`src/rtl/key_motion_ctrl_pkg.sv`:
```
// -----------------------------------------------------------------------------
// key_motion_ctrl_pkg
// Shared constants and types for the keyboard motion/zoom front end:
//   - HID usage codes for the WASD keys (and the arrow keys when KEY_ARROW_EN
//     is defined)
//   - one-hot motion codes consumed by the ball stage
//   - the zoom repeat FSM state enum
//   - cnt_width(): counter width that holds the largest of three limits
// Optional feature macro: KEY_ARROW_EN (adds arrow-key usages)
// -----------------------------------------------------------------------------
package key_motion_ctrl_pkg;

   localparam int HID_W = 8;
   localparam int KC_W  = 6;

   localparam logic [HID_W-1:0] HID_A = 8'h04;
   localparam logic [HID_W-1:0] HID_D = 8'h07;
   localparam logic [HID_W-1:0] HID_W_KEY = 8'h1A;
   localparam logic [HID_W-1:0] HID_S = 8'h16;
`ifdef KEY_ARROW_EN
   localparam logic [HID_W-1:0] HID_LEFT  = 8'h50;
   localparam logic [HID_W-1:0] HID_RIGHT = 8'h4F;
   localparam logic [HID_W-1:0] HID_UP    = 8'h52;
   localparam logic [HID_W-1:0] HID_DOWN  = 8'h51;
`endif

   localparam logic [KC_W-1:0] KC_NONE  = 6'b000000;
   localparam logic [KC_W-1:0] KC_LEFT  = 6'b100000;
   localparam logic [KC_W-1:0] KC_RIGHT = 6'b010000;
   localparam logic [KC_W-1:0] KC_UP    = 6'b001000;
   localparam logic [KC_W-1:0] KC_DOWN  = 6'b000100;

   typedef enum logic [1:0] {
      IDLE   = 2'd0,
      PRESS  = 2'd1,
      DELAY  = 2'd2,
      REPEAT = 2'd3
   } zoom_state_t;

   // Width of an unsigned counter able to hold max(a, b, c) without wrapping.
   function automatic int cnt_width(input int a, input int b, input int c);
      int m;
      m = a;
      if (b > m) m = b;
      if (c > m) m = c;
      return $clog2(m + 1);
   endfunction

endpackage

```
`src/rtl/key_motion_ctrl_if.sv`:
```
// -----------------------------------------------------------------------------
// key_motion_ctrl_if
// Bundle between the USB host side and the ball/zoom stage.
//   hid_keycode  raw HID usage (asynchronous to frame_clk), 8'h00 = no key
//   keycode      one-hot motion code (A/D/W/S)
//   Zoom_In      one-cycle zoom-in pulse
//   Zoom_Out     one-cycle zoom-out pulse
//   key_active   accepted code is a mapped key
// Modports: master = keycode source / result consumer, slave = controller.
// -----------------------------------------------------------------------------
interface key_motion_ctrl_if;
   import key_motion_ctrl_pkg::*;

   logic [HID_W-1:0] hid_keycode;
   logic [KC_W-1:0]  keycode;
   logic             Zoom_In;
   logic             Zoom_Out;
   logic             key_active;

   modport master (output hid_keycode, input keycode, Zoom_In, Zoom_Out, key_active);
   modport slave  (input hid_keycode, output keycode, Zoom_In, Zoom_Out, key_active);
endinterface

```
`src/rtl/key_motion_ctrl_debounce.sv`:
```
// -----------------------------------------------------------------------------
// key_debounce
// Two-flop synchroniser followed by a candidate/counter debouncer. A code is
// accepted into stable_code once DEBOUNCE consecutive synced samples agree.
// Ports:
//   frame_clk    clock
//   Reset_n      asynchronous active-low reset
//   hid_keycode  raw asynchronous HID usage
//   stable_code  debounced, accepted usage
// -----------------------------------------------------------------------------
module key_debounce
   import key_motion_ctrl_pkg::*;
#(
   parameter int DEBOUNCE = 2,
   parameter int CNT_W    = 2
) (
   input  logic             frame_clk,
   input  logic             Reset_n,
   input  logic [HID_W-1:0] hid_keycode,
   output logic [HID_W-1:0] stable_code
);

   localparam logic [CNT_W-1:0] DB_MAX  = CNT_W'(DEBOUNCE);
   localparam logic [CNT_W-1:0] CNT_ONE = CNT_W'(1);

   logic [HID_W-1:0] s1_r;
   logic [HID_W-1:0] s2_r;
   logic [HID_W-1:0] cand_r;
   logic [HID_W-1:0] stable_r;
   logic [CNT_W-1:0] cnt_r;
   logic [CNT_W-1:0] cnt_nxt_s;

   // Agreement counter: restart on a new candidate, saturate at DEBOUNCE
   always_comb begin
      cnt_nxt_s = cnt_r;
      if (s2_r != cand_r) begin
         cnt_nxt_s = CNT_ONE;
      end else if (cnt_r >= DB_MAX) begin
         cnt_nxt_s = DB_MAX;
      end else begin
         cnt_nxt_s = cnt_r + CNT_ONE;
      end
   end

   // Synchroniser, candidate tracking and acceptance of the stable code
   always_ff @(posedge frame_clk or negedge Reset_n) begin
      if (!Reset_n) begin
         s1_r     <= {HID_W{1'b0}};
         s2_r     <= {HID_W{1'b0}};
         cand_r   <= {HID_W{1'b0}};
         cnt_r    <= {CNT_W{1'b0}};
         stable_r <= {HID_W{1'b0}};
      end else begin
         s1_r   <= hid_keycode;
         s2_r   <= s1_r;
         cand_r <= s2_r;
         cnt_r  <= cnt_nxt_s;
         // s2 is the candidate on this edge either way, so accept it directly
         if (cnt_nxt_s == DB_MAX) begin
            stable_r <= s2_r;
         end else begin
            stable_r <= stable_r;
         end
      end
   end

   assign stable_code = stable_r;

endmodule

```
`src/rtl/key_motion_ctrl.sv`:
```
// -----------------------------------------------------------------------------
// key_motion_ctrl
// Turns the raw HID keycode into a one-hot motion level plus one-cycle
// Zoom_In / Zoom_Out pulses, with auto-repeat while a zoom key is held.
// Ports:
//   frame_clk  sole clock
//   Reset_n    asynchronous active-low reset
//   bus        key_motion_ctrl_if.slave (hid_keycode in; keycode, Zoom_In,
//              Zoom_Out, key_active out, all registered)
// Optional feature macro: KEY_ARROW_EN maps the arrow keys onto A/D/W/S.
// -----------------------------------------------------------------------------
module key_motion_ctrl
   import key_motion_ctrl_pkg::*;
#(
   parameter int               DEBOUNCE      = 2,
   parameter int               REPEAT_DELAY  = 30,
   parameter int               REPEAT_RATE   = 6,
   parameter logic [HID_W-1:0] ZOOM_IN_CODE  = 8'h2E,
   parameter logic [HID_W-1:0] ZOOM_OUT_CODE = 8'h2D
) (
   input logic              frame_clk,
   input logic              Reset_n,
   key_motion_ctrl_if.slave bus
);

   localparam int CNT_W = cnt_width(DEBOUNCE, REPEAT_DELAY, REPEAT_RATE);
   localparam logic [CNT_W-1:0] CNT_ZERO   = {CNT_W{1'b0}};
   localparam logic [CNT_W-1:0] CNT_ONE    = CNT_W'(1);
   localparam logic [CNT_W-1:0] DELAY_LOAD = CNT_W'(REPEAT_DELAY - 1);
   localparam logic [CNT_W-1:0] RATE_LOAD  = CNT_W'(REPEAT_RATE - 1);

   logic [HID_W-1:0] stable_code_s;
   logic [KC_W-1:0]  dir_s;
   logic             dir_active_s;
   logic             is_in_s;
   logic             is_out_s;
   logic             is_zoom_s;

   zoom_state_t      state_r;
   zoom_state_t      state_nxt_s;
   logic [CNT_W-1:0] rcnt_r;
   logic [CNT_W-1:0] rcnt_nxt_s;
   logic             zout_r;       // held zoom key is zoom-out
   logic             zout_nxt_s;
   logic             pulse_s;

   logic [KC_W-1:0]  keycode_r;
   logic             key_active_r;
   logic             zoom_in_r;
   logic             zoom_out_r;

   key_debounce #(
      .DEBOUNCE (DEBOUNCE),
      .CNT_W    (CNT_W)
   ) u_debounce (
      .frame_clk   (frame_clk),
      .Reset_n     (Reset_n),
      .hid_keycode (bus.hid_keycode),
      .stable_code (stable_code_s)
   );

   // Direction decode of the accepted code
   always_comb begin
      dir_s        = KC_NONE;
      dir_active_s = 1'b0;
      case (stable_code_s)
         HID_A:     begin dir_s = KC_LEFT;  dir_active_s = 1'b1; end
         HID_D:     begin dir_s = KC_RIGHT; dir_active_s = 1'b1; end
         HID_W_KEY: begin dir_s = KC_UP;    dir_active_s = 1'b1; end
         HID_S:     begin dir_s = KC_DOWN;  dir_active_s = 1'b1; end
`ifdef KEY_ARROW_EN
         HID_LEFT:  begin dir_s = KC_LEFT;  dir_active_s = 1'b1; end
         HID_RIGHT: begin dir_s = KC_RIGHT; dir_active_s = 1'b1; end
         HID_UP:    begin dir_s = KC_UP;    dir_active_s = 1'b1; end
         HID_DOWN:  begin dir_s = KC_DOWN;  dir_active_s = 1'b1; end
`endif
         default:   begin dir_s = KC_NONE;  dir_active_s = 1'b0; end
      endcase
   end

   assign is_in_s   = (stable_code_s == ZOOM_IN_CODE);
   assign is_out_s  = (stable_code_s == ZOOM_OUT_CODE);
   assign is_zoom_s = is_in_s | is_out_s;

   // Zoom repeat FSM: next state, counter reload and pulse request
   always_comb begin
      state_nxt_s = state_r;
      rcnt_nxt_s  = rcnt_r;
      zout_nxt_s  = zout_r;
      pulse_s     = 1'b0;
      case (state_r)
         IDLE: begin
            if (is_zoom_s) begin
               state_nxt_s = PRESS;
               rcnt_nxt_s  = DELAY_LOAD;
               zout_nxt_s  = is_out_s;
               pulse_s     = 1'b1;
            end else begin
               rcnt_nxt_s  = CNT_ZERO;
            end
         end
         PRESS, DELAY, REPEAT: begin
            if (!is_zoom_s) begin
               state_nxt_s = IDLE;
               rcnt_nxt_s  = CNT_ZERO;
            end else if (is_out_s != zout_r) begin
               // The other zoom key took over: treat it as a fresh press
               state_nxt_s = PRESS;
               rcnt_nxt_s  = DELAY_LOAD;
               zout_nxt_s  = is_out_s;
               pulse_s     = 1'b1;
            end else if (rcnt_r == CNT_ZERO) begin
               state_nxt_s = REPEAT;
               rcnt_nxt_s  = RATE_LOAD;
               pulse_s     = 1'b1;
            end else begin
               state_nxt_s = (state_r == PRESS) ? DELAY : state_r;
               rcnt_nxt_s  = rcnt_r - CNT_ONE;
            end
         end
         default: begin
            state_nxt_s = IDLE;
            rcnt_nxt_s  = CNT_ZERO;
         end
      endcase
   end

   // FSM state and registered outputs
   always_ff @(posedge frame_clk or negedge Reset_n) begin
      if (!Reset_n) begin
         state_r      <= IDLE;
         rcnt_r       <= CNT_ZERO;
         zout_r       <= 1'b0;
         keycode_r    <= KC_NONE;
         key_active_r <= 1'b0;
         zoom_in_r    <= 1'b0;
         zoom_out_r   <= 1'b0;
      end else begin
         state_r      <= state_nxt_s;
         rcnt_r       <= rcnt_nxt_s;
         zout_r       <= zout_nxt_s;
         keycode_r    <= dir_s;
         key_active_r <= dir_active_s | is_zoom_s;
         zoom_in_r    <= pulse_s & ~zout_nxt_s;
         zoom_out_r   <= pulse_s & zout_nxt_s;
      end
   end

   assign bus.keycode    = keycode_r;
   assign bus.key_active = key_active_r;
   assign bus.Zoom_In    = zoom_in_r;
   assign bus.Zoom_Out   = zoom_out_r;

endmodule

```
`src/flat_wrapper.sv`:
```
// flat-port wrapper written by rule: the top's interface ports become plain ports
module key_motion_ctrl_flat import key_motion_ctrl_pkg::*;
#(
   parameter int               DEBOUNCE      = 2,
   parameter int               REPEAT_DELAY  = 30,
   parameter int               REPEAT_RATE   = 6,
   parameter logic [HID_W-1:0] ZOOM_IN_CODE  = 8'h2E,
   parameter logic [HID_W-1:0] ZOOM_OUT_CODE = 8'h2D
)
  (frame_clk, Reset_n, bus_hid_keycode, bus_keycode, bus_Zoom_In, bus_Zoom_Out, bus_key_active);
  key_motion_ctrl_if bus_i ();
  input logic frame_clk;
  input logic Reset_n;
  input wire logic [$bits(bus_i.hid_keycode)-1:0] bus_hid_keycode;
  output wire logic [$bits(bus_i.keycode)-1:0] bus_keycode;
  output wire logic [$bits(bus_i.Zoom_In)-1:0] bus_Zoom_In;
  output wire logic [$bits(bus_i.Zoom_Out)-1:0] bus_Zoom_Out;
  output wire logic [$bits(bus_i.key_active)-1:0] bus_key_active;
  assign bus_i.hid_keycode = bus_hid_keycode;
  assign bus_keycode = bus_i.keycode;
  assign bus_Zoom_In = bus_i.Zoom_In;
  assign bus_Zoom_Out = bus_i.Zoom_Out;
  assign bus_key_active = bus_i.key_active;
  key_motion_ctrl #(.DEBOUNCE(DEBOUNCE), .REPEAT_DELAY(REPEAT_DELAY), .REPEAT_RATE(REPEAT_RATE), .ZOOM_IN_CODE(ZOOM_IN_CODE), .ZOOM_OUT_CODE(ZOOM_OUT_CODE)) u_core (.frame_clk(frame_clk), .Reset_n(Reset_n), .bus(bus_i));
endmodule
```
`config.mk`:
```
export PLATFORM = asap7
export DESIGN_NAME = key_motion_ctrl_flat
export DESIGN_NICKNAME = d
export VERILOG_FILES = /design/src/rtl/key_motion_ctrl_pkg.sv /design/src/rtl/key_motion_ctrl_if.sv /design/src/rtl/key_motion_ctrl_debounce.sv /design/src/rtl/key_motion_ctrl.sv /design/src/flat_wrapper.sv
export SDC_FILE = /design/constraint.sdc
export NUM_CORES = 1
export LEC_CHECK = 0
export BUFFER_PORTS_ARGS = -buffer_cell BUFx2_ASAP7_75t_R
export CAP_MARGIN = 20
export CORE_MARGIN = 1
export CORE_UTILIZATION = 60
export CORNER = TC
export CTS_BUF_LIST = BUFx8_ASAP7_75t_R
export DETAILED_ROUTE_END_ITERATION = 6
export HOLD_SLACK_MARGIN = 6.0
export PLACE_DENSITY_LB_ADDON = 0.3
export SYNTH_ARGS = -nofsm -noshare
export SYNTH_HDL_FRONTEND = slang
export SYNTH_HIERARCHICAL = 1
export SYNTH_MINIMUM_KEEP_SIZE = 0
export SYNTH_SLANG_ARGS = --single-unit
```
`constraint.sdc`:
```
# times in ps, capacitances in fF
create_clock -name frame_clk -period 270 [get_ports frame_clk]
set_input_delay 0 -clock frame_clk [delete_from_list [all_inputs] [get_ports frame_clk]]
set_output_delay 0 -clock frame_clk [all_outputs]
set_load 2 [all_outputs]
```
### Yosys cells after proc, flatten, opt, wreduce, memory -nomap -nowiden

Index checks and enable logic that the tools add are counted.

* divide/modulo/power cells: 0
* multipliers: 0
* $add $sub $neg: 2
* reduce and logical (&&, ||, !) cells: 5
* eq/ne operators: 14
* magnitude comparators: 1
* bitwise logic cells: 5
* shifts and indexed selects: 0
* mux-type cells: 24

Operator list (count)
* 5-bit 2-to-1 mux: 6
* 6-bit case mux with 4 select lines: 1
* 8-bit by 3-bit equality test with 1-bit output, second input constant: 2
* 8-bit by 5-bit equality test with 1-bit output, second input constant: 2
* 8-bit by 6-bit equality test with 1-bit output, second input constant: 2
* 2-bit 2-to-1 mux: 5
* 5-bit case mux with 2 select lines: 1
* 1-bit 2-to-1 mux: 8
* 8-bit != test: 1
* 5-bit by 1-bit adder with 5-bit output, second input constant: 1
* 5-bit by 2-bit equality test with 1-bit output, second input constant: 1
* 5-bit by 2-bit greater-or-equal comparator with 1-bit output, second input constant: 1
* 5-bit logical NOT: 1
* 5-bit != test, second input constant: 1
* 5-bit by 1-bit subtractor with 5-bit output, second input constant: 1
* 2-bit equality test, second input constant: 2
* 1-bit case mux with 2 select lines: 2
* 2-bit case mux with 2 select lines: 1
* 4-bit OR reduction: 1
* 3-bit OR reduction: 1
* 1-bit AND: 2
* 2-bit by 1-bit equality test with 1-bit output, second input constant: 1
* 2-bit logical NOT: 1
* 2-bit by 1-bit != test with 1-bit output, second input constant: 1
* other kinds (4): 5

* RAM bits: 0
* output and inout bits: 9
* memories kept: 0
* latch bits: 0
* flip-flop bits (word level): 54
* bits in read-only memories: 0

### Longest topological paths before layout

Gate-level depths: netlist of run 1.

* word-level depth: 7
* mapped depth: 7
* gate-level depth less buffers: 6

### Modules after synthesis

Netlist of run 1, hierarchy kept.

Modules (own cells, without submodules)
* key_debounce: seq. area each 12.889 um^2, cells each 94, times used 1, area an instance 18.342 um^2
* key_motion_ctrl: seq. area each 5.686 um^2, cells each 81, times used 1, area an instance 11.314 um^2

### Least setup slack after synthesis of run 1

No wires, ideal clock.

* path type: flip-flop to flip-flop
* start: reg u_core.u_debounce.stable_r[0], in the netlist u_core/u_debounce/stable_code[0]
* end: reg u_core.zoom_out_r, in the netlist u_core/bus.Zoom_Out
* path buffers: 0
* data arrival time: 197.9 ps
* clock period less this slack: 219.4 ps
* cell stages (with the launch flop): 7
* library setup time: 21.4 ps
* setup slack: 50.6 ps
* path through: DFFASRHQNx1 -> INVx1 -> INVx2 -> OA21x2 -> OAI21x1 -> OA21x2 -> AND3x1

* cells in the longest elaborated chain, start to end: 6
* elaborated cells between the ends (all ways): 13
* classes of those cells: eq/ne (3); mux (8); bitwise (2)

Ends and longest elaborated chain
* start: declaration: line key_motion_ctrl_debounce.sv:29 `logic [HID_W-1:0] stable_r;`
* start signal: assignment: line key_motion_ctrl_debounce.sv:52 `stable_r <= {HID_W{1'b0}};`
* start signal: assignment: line key_motion_ctrl_debounce.sv:60 `stable_r <= s2_r;`
* start signal: assignment: line key_motion_ctrl_debounce.sv:62 `stable_r <= stable_r;`
* 8-bit by 6-bit equality test with 1-bit output: line key_motion_ctrl.sv:82 `assign is_out_s = (stable_code_s == ZOOM_OUT_CODE);`
* 1-bit != test: line key_motion_ctrl.sv:106 `end else if (is_out_s != zout_r) begin`
* 1-bit 2-to-1 mux: line key_motion_ctrl.sv:106
* 1-bit 2-to-1 mux: line key_motion_ctrl.sv:103 `if (!is_zoom_s) begin`
* 1-bit case mux with 2 select lines: line key_motion_ctrl.sv:91 `case (state_r)`
* 1-bit AND *: line key_motion_ctrl.sv:145 `zoom_out_r <= pulse_s & zout_nxt_s;`
* end signal: assignment: line key_motion_ctrl.sv:145
* end: declaration: line key_motion_ctrl.sv:50 `logic zoom_out_r;`

Every way passes the cells marked *; elsewhere a longest branch is shown, timed or not.
A chain may end at the register's enable or synchronous reset.

### Worst setup path in the final report of run 1

* start: reg u_core.u_debounce.stable_r[0], in the netlist u_core/u_debounce/stable_code[0]
* end: reg u_core.zoom_in_r, in the netlist u_core/bus.Zoom_In

* cells in the longest elaborated chain, start to end: 7
* elaborated cells between the ends (all ways): 14
* classes of those cells: eq/ne (3); mux (8); bitwise (3)

Ends and longest elaborated chain
* 8-bit by 6-bit equality test with 1-bit output: line key_motion_ctrl.sv:82
* 1-bit != test: line key_motion_ctrl.sv:106
* 1-bit 2-to-1 mux: line key_motion_ctrl.sv:106
* 1-bit 2-to-1 mux: line key_motion_ctrl.sv:103
* 1-bit case mux with 2 select lines: line key_motion_ctrl.sv:91
* 1-bit NOT: line key_motion_ctrl.sv:144 `zoom_in_r <= pulse_s & ~zout_nxt_s;`
* 1-bit AND *: line key_motion_ctrl.sv:144
* end signal: assignment: line key_motion_ctrl.sv:144
* end: declaration: line key_motion_ctrl.sv:49 `logic zoom_in_r;`

Marks and branches as above.

==> results of run 1 <==
[worst max path at each step]
stage / from / endpoint / slack [ps] / depth (start not counted)
floorplan: u_core/u_debounce/stable_code[0]$_DFFE_PN0P_ / u_core/bus.Zoom_Out$_DFF_PN0_ / 51 / 6
global placement: u_core/u_debounce/stable_code[0]$_DFFE_PN0P_ / u_core/bus.Zoom_Out$_DFF_PN0_ / 34 / 6
detailed placement: u_core/u_debounce/stable_code[0]$_DFFE_PN0P_ / u_core/bus.Zoom_Out$_DFF_PN0_ / 32 / 6
CTS: u_core/u_debounce/stable_code[0]$_DFFE_PN0P_ / u_core/bus.Zoom_Out$_DFF_PN0_ / 30 / 6
global route: u_core/u_debounce/stable_code[0]$_DFFE_PN0P_ / u_core/bus.Zoom_Out$_DFF_PN0_ / 19 / 6
finish: u_core/u_debounce/stable_code[0]$_DFFE_PN0P_ / u_core/bus.Zoom_In$_DFF_PN0_ / 28 / 6
[what timing repair did]
action	4_1_cts	5_1_grt
hold buffers	33	0
setup endpoints to repair	0	0
endpoints found under the hold margin	57	0
gates resized for setup	0	0
[cell usage in the layout (no fill, tap or decap), drive strengths merged, types with 3 or more instances in the layout]
cell	count
XNOR2	3
TIEHI	49
AND2	3
BUF	54
DFFASRHQN	49
OR5	8
XOR2	6
AND3	10
OA21	16
AND4	3
INV	50
OR3	3
[sequential cells by signal (all words and copies together), names as in the netlist]
| signal | count |
|---|---|
| u_core/u_debounce/cand_r | 8 |
| u_core/u_debounce/s1_r | 8 |
| u_core/u_debounce/s2_r | 8 |
| u_core/u_debounce/stable_code | 8 |
| u_core/rcnt_r | 5 |
| u_core/bus.keycode | 4 |
| u_core/state_r | 2 |
| u_core/u_debounce/cnt_r | 2 |
| u_core/bus.Zoom_In | 1 |
| u_core/bus.Zoom_Out | 1 |
| u_core/bus.key_active | 1 |
| u_core/zout_r | 1 |
[per-stage QoR]
step / power, uW / instance area [um2] / setup WS, ps
global route: 430.4 / 37.35 / 18.72
detailed placement: 282.0 / 33.94 / 32.31
global placement: 280.6 / 33.94 / 33.86
CTS: 417.9 / 37.35 / 30.15
floorplan: 269.8 / 31.76 / 50.65
finish: 418.4 / 37.35 / 27.80
[area by class of cell]
type,count,area (um2)
Fill cell,206,9.667
Sequential cell,49,18.57
Clock inverter,2,0.1312
Tap cell,50,1.458
Clock buffer,5,0.8748
Inverter,48,2.187
Timing Repair Buffer,49,3.572
Multi-Input combinational cell,71,8.325
Tie cell,51,2.231
[cells by family (layout without fill, tap and decap cells)]
logic type	Yosys count	in the layout	synth area share
buffers and inverters	52	104	0.08850
other	3	51	0.004425
XOR/XNOR	9	9	0.04867
flip-flops	49	49	0.6264
AND/OR/NAND/NOR	35	35	0.1205
AO/OA/AOI/OAI	27	27	0.1116
[per-layer routing]
| layer | wire length [um] | share of wire | up-vias | GRT usage |
|---|---|---|---|---|
| M2 | 151 | 0.34 | 1037 | 0.1504 |
| M1 | - | - | 714 | - |
| M3 | 234 | 0.53 | 82 | 0.1529 |
| M5 | 9 | 0.020 | 0 | 0.01908 |
| M7 | 0 | 0 | - | 0 |
| M6 | 0 | 0 | 0 | 0 |
| M4 | 45 | 0.10 | 12 | 0.02865 |
[power groups by stage]
| stage | Clock, uW | Sequential (uW) | Combinational (uW) |
|---|---|---|---|
| finish | 131 | 186 | 102 |
| global route | 137 | 186 | 107 |
| CTS | 131 | 186 | 101 |
| detailed placement | 0 | 190 | 92.4 |
| global placement | 0 | 189 | 91.6 |
| floorplan | 0 | 189 | 81.2 |
[critical path, stage by stage, from the launching register on]
cell,delay [ps]
DFFASRHQNx1,57
INVx1,37
INVx2,21
OA21x2,28
OAI21x1,25
OA21x2,31
AND3x1,25
==> run summary, run 1 <==
outcome = finished clean
Routed Antenna Nets = 0
first-pass GRT wire length = 743 um
Overflow after GRT = 0
final hold violations = 0
htree depth = 2
DRC viols = 0
Slew HR = 0.3496
detail-routed via count per cell = 5.677
Ports = 19
FF-to-FF Start = u_core/u_debounce/stable_code[0]$_DFFE_PN0P_
drt wl/cell = 1.354 um
largest net degree at the start of global routing = 50
Worst-Skew Late Latency = 48 ps
clock tree sinks = 49
Initial DRC Count = 28
HPWL after DPL = 291.2 um
clk slew on worst S/H paths = 17 ps
Cells after DPL = 285
Yosys reg bits = 49
Util after Layout = 0.7944
worst reg2reg endpoint = u_core/bus.Zoom_In$_DFF_PN0_
Synth area leader = DFFASRHQNx1
MaxCap Viol Count = 0
via count = 1845
setup TNS = 0 ps
Synth Flop Type = DFFASRHQNx1
CP Launch Type = flip-flop
Tmin final = 242.2 ps
Rows = 25
P per Cell Area = 11200 mW/mm2
worst vdd ir = 0.003970 V
Tightest Hold Check Type = in -> async
Die Y = 9.030 um
Setup crit end kind = flip-flop
Setup Crit Path Kind = reg -> reg
Post-Syn Instances = 175
Worst Path Arrival = 272 ps
vias in the first global route = 1786
switching share of power = 0.3095
worst slew pin tran = 208.1 ps
Clock Power Share = 0.313
Synth area leaders = DFFASRHQNx1, INVx1, OA21x2
Diodes inserted = 0
Register-to-Register Path Depth = 6
Worst EP required = 300 ps
period utilisation layout = 0.8971
Commonest cells post-synth = DFFASRHQNx1, INVx1, OA21x2
RSZ-0062 raised after global routing = false
largest buffer count on any clock path = 2
RePlAce Congestion = 0.5169
total CTS buffers = 5
port bufs = 16
TritonCTS clock tree = done
top-area cell type share of the netlist area = 0.6264
max-slew violations = 0
Initial DRT Pass Iterations = 4
Post-Route WL = 440 um
die area = 81.54 um2
Post-Layout Cell Count = 325
Flop pwr share = 0.444
register area share after synthesis = 0.6264
LEAKAGE = 0.02311 uW
die width = 9.030 um
f_max = 4129 MHz
fraction of layout instances using a drive strength above 1 = 0.3600
Clock Tree Root = BUFx8
CP max FO = 8
synth warn = 34
Core ar. = 47.02 um2
fin nets = 285
synth unique cells = 30
clk_skew = 2.764 ps
Worst R2R Setup Slack = 28 ps
P&R area growth vs syn = 25.96%
Async S/R FF share, synth = 1.000
Int Pwr = 288.9 uW
sw power = 129.5 uW
cell with the most instances after synthesis = DFFASRHQNx1
Min Hold Slack = 5.563 ps
Comb power frac = 0.243
Avg Synthesized Cell Area = 0.1695 um2
Total GRT Usage = 0.07186
initial core utilization = 0.6307
Netlist Area Pre-Place = 29.66 um2
setup violators final = 0
Setup Buffers After CTS = 0
Note: power is estimated with default switching activity, not from simulation.
==> inputs of run 2 (changes only) <==
--- a/config.mk
+++ b/config.mk
@@ -8,9 +8,9 @@
 export BUFFER_PORTS_ARGS = -buffer_cell BUFx2_ASAP7_75t_R
 export CAP_MARGIN = 20
 export CORE_MARGIN = 1
-export CORE_UTILIZATION = 60
+export CORE_UTILIZATION = 59
 export CORNER = TC
-export CTS_BUF_LIST = BUFx8_ASAP7_75t_R
+export CTS_BUF_LIST = BUFx4_ASAP7_75t_R BUFx8_ASAP7_75t_R BUFx16f_ASAP7_75t_R
 export DETAILED_ROUTE_END_ITERATION = 6
 export HOLD_SLACK_MARGIN = 6.0
 export PLACE_DENSITY_LB_ADDON = 0.3
==> run summary, run 2 (synthesis results as in run 1) <==
worst stage delay on the critical path = 58 ps
setup TNS = 0 ps
M3 wire length = 249 um
htree depth = 2
outcome = finished clean
Worst EP required = 310 ps
Post-Layout Cell Count = 329
Flop pwr share = 0.469
M4 WL post-DR = 46 um
TritonCTS clock tree = done
Setup crit end kind = flip-flop
drt wl/cell = 1.432 um
Setup Buffers After CTS = 0
Worst R2R Setup Slack = 30 ps
Ports = 19
clk slew on worst S/H paths = 26 ps
Slowest cell on crit path = DFFASRHQNx1
Core ar. = 47.39 um2
period utilisation layout = 0.8902
Rows = 25
Initial DRT Pass Iterations = 2
Clock Tree Root = BUFx4
Clock Power Share = 0.270
FF-to-FF Start = u_core/u_debounce/stable_code[1]$_DFFE_PN0P_
Slew HR = 0.3437
Setup Crit Path Kind = reg -> reg
design area = 37.30 um2
worst vdd ir = 0.003198 V
Comb power frac = 0.261
max-slew violations = 0
final hold violations = 0
largest buffer count on any clock path = 2
worst slew pin tran = 210.0 ps
fraction of layout instances using a drive strength above 1 = 0.3692
CTS resizes = 0
Routed Antenna Nets = 0
M2 WL = 166 um
commonest non-fill, non-tap cell in the layout = BUFx2
sw power = 129.4 uW
P&R area growth vs syn = 25.76%
Top Layer Used = M5
Tmin final = 240.4 ps
Post-Route WL = 471 um
Initial DRC Count = 45
initial core utilization = 0.6259
P per Cell Area = 10570 mW/mm2
Cell Chain, Critical Path = INVx1, INVx2, AND3x2, OAI21x1, OA21x2, AND3x1
CP max FO = 9
f_max = 4161 MHz
RePlAce Congestion = 0.5043
detail-routed via count per cell = 5.763
Worst Setup SP = u_core/u_debounce/stable_code[1]$_DFFE_PN0P_
DRC viols = 0
post-route worst setup slack = 29.65 ps
switching share of power = 0.3283
placed cell area = 33.94 um2
port bufs = 16
Int Pwr = 264.8 uW
first-pass GRT wire length = 746 um
vias in the first global route = 1734
pre-CTS setup slack = 33.70 ps
Diodes inserted = 0
Cells after DPL = 285
clock tree sinks = 49
Total GRT Usage = 0.07447
LEAKAGE = 0.02282 uW
Fill cells = 206
MaxCap Viol Count = 0
Util after Layout = 0.7871
CP Launch Type = flip-flop
fin nets = 288
commonest cells after routing, fill and taps aside = BUFx2, DFFASRHQNx1, TIEHIx1
Tightest Hold Check Type = in -> async
Worst-Skew Late Latency = 57 ps
die area = 82.61 um2
Die Y = 9.089 um
setup violators final = 0
Worst Path Arrival = 281 ps
via count = 1896
clk_skew = 3.476 ps
die width = 9.089 um
RSZ-0062 raised after global routing = false
Overflow after GRT = 0
HPWL after DPL = 292.7 um
largest net degree at the start of global routing = 50
CTS Hold Bufs = 34
total CTS buffers = 5
-- run 2: cell count changes in the layout (fill, tap and decap cells not counted), sizes merged --
cell,change
BUF,+4
-- run 2: final timing paths --
check	to	depth (start not counted)
setup / recovery	u_core/bus.Zoom_In$_DFF_PN0_	6
hold / removal	u_core/rcnt_r[1]$_DFF_PN0_	3
setup reg to reg	u_core/bus.Zoom_In$_DFF_PN0_	6
hold reg to reg	u_core/u_debounce/s2_r[4]$_DFF_PN0_	1
max in group asynchronous	u_core/u_debounce/stable_code[5]$_DFFE_PN0P_	3
min in group frame_clk	u_core/u_debounce/s1_r[2]$_DFF_PN0_	5
-- run 2: critical path: cells and delay by family (launching register included) --
kind            cells  cell delay (ps)
compound gates      2               58
buf+inv             2               56
flops               1               58
simple gates        2               51
-- run 2: area by class of cell --
class                           count  area (um2)  area share
Clock buffer                        6      0.6124     0.01642
Clock inverter                      2      0.1166    0.003127
Inverter                           48       2.187     0.05864
Multi-Input combinational cell     71       8.325      0.2232
Sequential cell                    49       18.57      0.4980
Tap cell                           50       1.458     0.03909
Tie cell                           51       2.231     0.05981
Timing Repair Buffer               52       3.791      0.1016
-- run 2: power groups by stage --
stage,clock network (uW),registers (uW),logic [uW]
2_1_floorplan,0,189,81.2
3_3_place_gp,0,189,91.7
3_5_place_dp,0,189,92.9
4_1_cts,107,185,101
5_1_grt,114,186,108
6_report,107,185,103
-- run 2: layer usage --
layer,vias to the layer above,global-route usage
M3,104,0.1592
M5,0,0.02165
M7,-,0
M1,721,-
M2,1060,0.1512
M6,0,0
M4,11,0.03154
-- run 2: through the flow --
stage | hold WS [ps] | total power, uW
2_1_floorplan | -21.16 | 269.8
5_1_grt | 6.450 | 407.4
3_5_place_dp | 5.466 | 282.3
3_3_place_gp | 5.402 | 280.8
6_report | 7.393 | 394.2
4_1_cts | 6.663 | 392.8
==> inputs of run 3 (changes only) <==
--- a/config.mk
+++ b/config.mk
@@ -6,13 +6,15 @@
 export NUM_CORES = 1
 export LEC_CHECK = 0
 export BUFFER_PORTS_ARGS = -buffer_cell BUFx2_ASAP7_75t_R
-export CAP_MARGIN = 20
+export CAP_MARGIN = 5
 export CORE_MARGIN = 1
 export CORE_UTILIZATION = 59
 export CORNER = TC
 export CTS_BUF_LIST = BUFx4_ASAP7_75t_R BUFx8_ASAP7_75t_R BUFx16f_ASAP7_75t_R
 export DETAILED_ROUTE_END_ITERATION = 6
+export GPL_ROUTABILITY_DRIVEN = 0
 export HOLD_SLACK_MARGIN = 6.0
+export MAX_ROUTING_LAYER = M5
 export PLACE_DENSITY_LB_ADDON = 0.3
 export SYNTH_ARGS = -nofsm -noshare
 export SYNTH_HDL_FRONTEND = slang
==> run summary, run 3 (synthesis results as in run 1) <==
port bufs = 16
clock tree sinks = 49
Die Y = 9.089 um
initial core utilization = 0.6259
DRC viols = 0
period utilisation layout = 0.8903
TritonCTS clock tree = done
Worst Setup SP = u_core/u_debounce/stable_code[0]$_DFFE_PN0P_
Core ar. = 47.39 um2
Initial DRT Pass Iterations = 6
Worst EP required = 309 ps
htree depth = 2
CTS resizes = 0
max-slew violations = 0
largest net degree at the start of global routing = 50
Clock Tree Root = BUFx4
Setup Buffers After CTS = 0
outcome = finished clean
via count = 1864
Total GRT Usage = 0.1015
drt wl/cell = 1.425 um
worst slew pin tran = 212.3 ps
setup violators final = 0
f_max = 4160 MHz
Slew HR = 0.3366
most used cell, CP = OA21x2
Ports = 19
setup TNS = 0 ps
Fill cells = 198
final hold violations = 0
fraction of layout instances using a drive strength above 1 = 0.3646
die width = 9.089 um
Overflow after GRT = 0
Tightest Hold Check Type = in -> async
first-pass GRT wire length = 784 um
RSZ-0062 raised after global routing = false
Initial DRC Count = 60
LEAKAGE = 0.02289 uW
FF-to-FF Start = u_core/u_debounce/stable_code[0]$_DFFE_PN0P_
clk_skew = 3.807 ps
Routed Antenna Nets = 0
commonest cells after routing, fill and taps aside = BUFx2, DFFASRHQNx1, TIEHIx1
Tmin final = 240.4 ps
vias in the first global route = 1772
detail-routed via count per cell = 5.700
P&R area growth vs syn = 25.71%
Setup Crit Path Kind = reg -> reg
CP Launch Type = flip-flop
HPWL after DPL = 292.6 um
Slowest cell on crit path = DFFASRHQNx1
Worst Path Arrival = 280 ps
Worst-Skew Late Latency = 57 ps
Rows = 25
Setup crit end kind = flip-flop
worst vdd ir = 0.003194 V
CP max FO = 8
Util after Layout = 0.7868
P per Cell Area = 10850 mW/mm2
commonest non-fill, non-tap cell in the layout = BUFx2
clk slew on worst S/H paths = 26 ps
Diodes inserted = 0
MaxCap Viol Count = 0
largest buffer count on any clock path = 2
worst stage delay on the critical path = 58 ps
die area = 82.61 um2
total CTS buffers = 5
Cell Chain, Critical Path = INVx1, INVx2, OA21x2, OAI21x1, OA21x2, AND3x1
fin nets = 286
Post-Route WL = 466 um
-- run 3: cell count changes in the layout (fill, tap and decap cells not counted) --
| cell | delta |
|---|---|
| BUFx2 | -2 |
| BUFx8 | +1 |
| INVx2 | -2 |
| INVx3 | +1 |
-- run 3: power breakdown --
part | internal (uW) | switching, uW
combinational | 45.1 | 57.3
clock | 54.1 | 63.6
sequential | 177 | 7.42
-- run 3: worst paths after layout --
path                                                            end  slack, ps  cells after the start
worst max-delay path                   u_core/bus.Zoom_In$_DFF_PN0_         30                      6
worst min-delay path                     u_core/rcnt_r[1]$_DFF_PN0_          6                      3
worst max register to register         u_core/bus.Zoom_In$_DFF_PN0_         30                      6
worst min register to register  u_core/u_debounce/s2_r[4]$_DFF_PN0_         46                      1
max in group asynchronous             u_core/state_r[1]$_DFFE_PN0P_        212                      3
min in group frame_clk          u_core/u_debounce/s1_r[7]$_DFF_PN0_          9                      5
-- run 3: area by class of cell --
class / count / area [um2] / share of cell area
clock inverter: 1 / 0.07290 / 0.001955
multi-input combinational: 71 / 8.325 / 0.2233
tap: 50 / 1.458 / 0.03911
tie: 51 / 2.231 / 0.05984
sequential: 49 / 18.57 / 0.4982
timing repair buffer: 50 / 3.645 / 0.09777
clock buffer: 7 / 0.7873 / 0.02112
inverter: 48 / 2.187 / 0.05866
-- run 3: critical path: cells and delay by family, from the launching register on --
family | cells | cell delay, ps
compound gates | 3 | 82
simple gates | 1 | 25
flops | 1 | 58
buf+inv | 2 | 56
-- run 3: stage by stage --
step                hold slack, ps  cell area [um2]  setup WS, ps  std cells  total power, uW
floorplan                   -21.16            31.76         50.65        223            269.8
global placement             5.407            33.94         35.87        285            280.8
detailed placement           5.471            33.94         33.09        285            282.3
CTS                          7.584            37.28         30.78        327            403.8
global route                 6.182            37.28         18.90        327            418.4
finish                       6.037            37.28         29.63        327            404.6
-- run 3: repair_timing --
item	CTS	global route
setup endpoints to repair	0	0
hold buffers	34	0
hold endpoints to repair	57	0
-- run 3: metal layers --
| layer | vias up | share of wire | routed length [um] | global-route usage |
|---|---|---|---|---|
| M3 | 124 | 0.54 | 251 | 0.1648 |
| M2 | 1013 | 0.33 | 154 | 0.1691 |
| M1 | 717 | - | - | - |
| M7 | - | 0 | 0 | - |
| M5 | 0 | 0.017 | 8 | 0.01732 |
| M4 | 10 | 0.11 | 52 | 0.02844 |
| M6 | 0 | 0 | 0 | - |
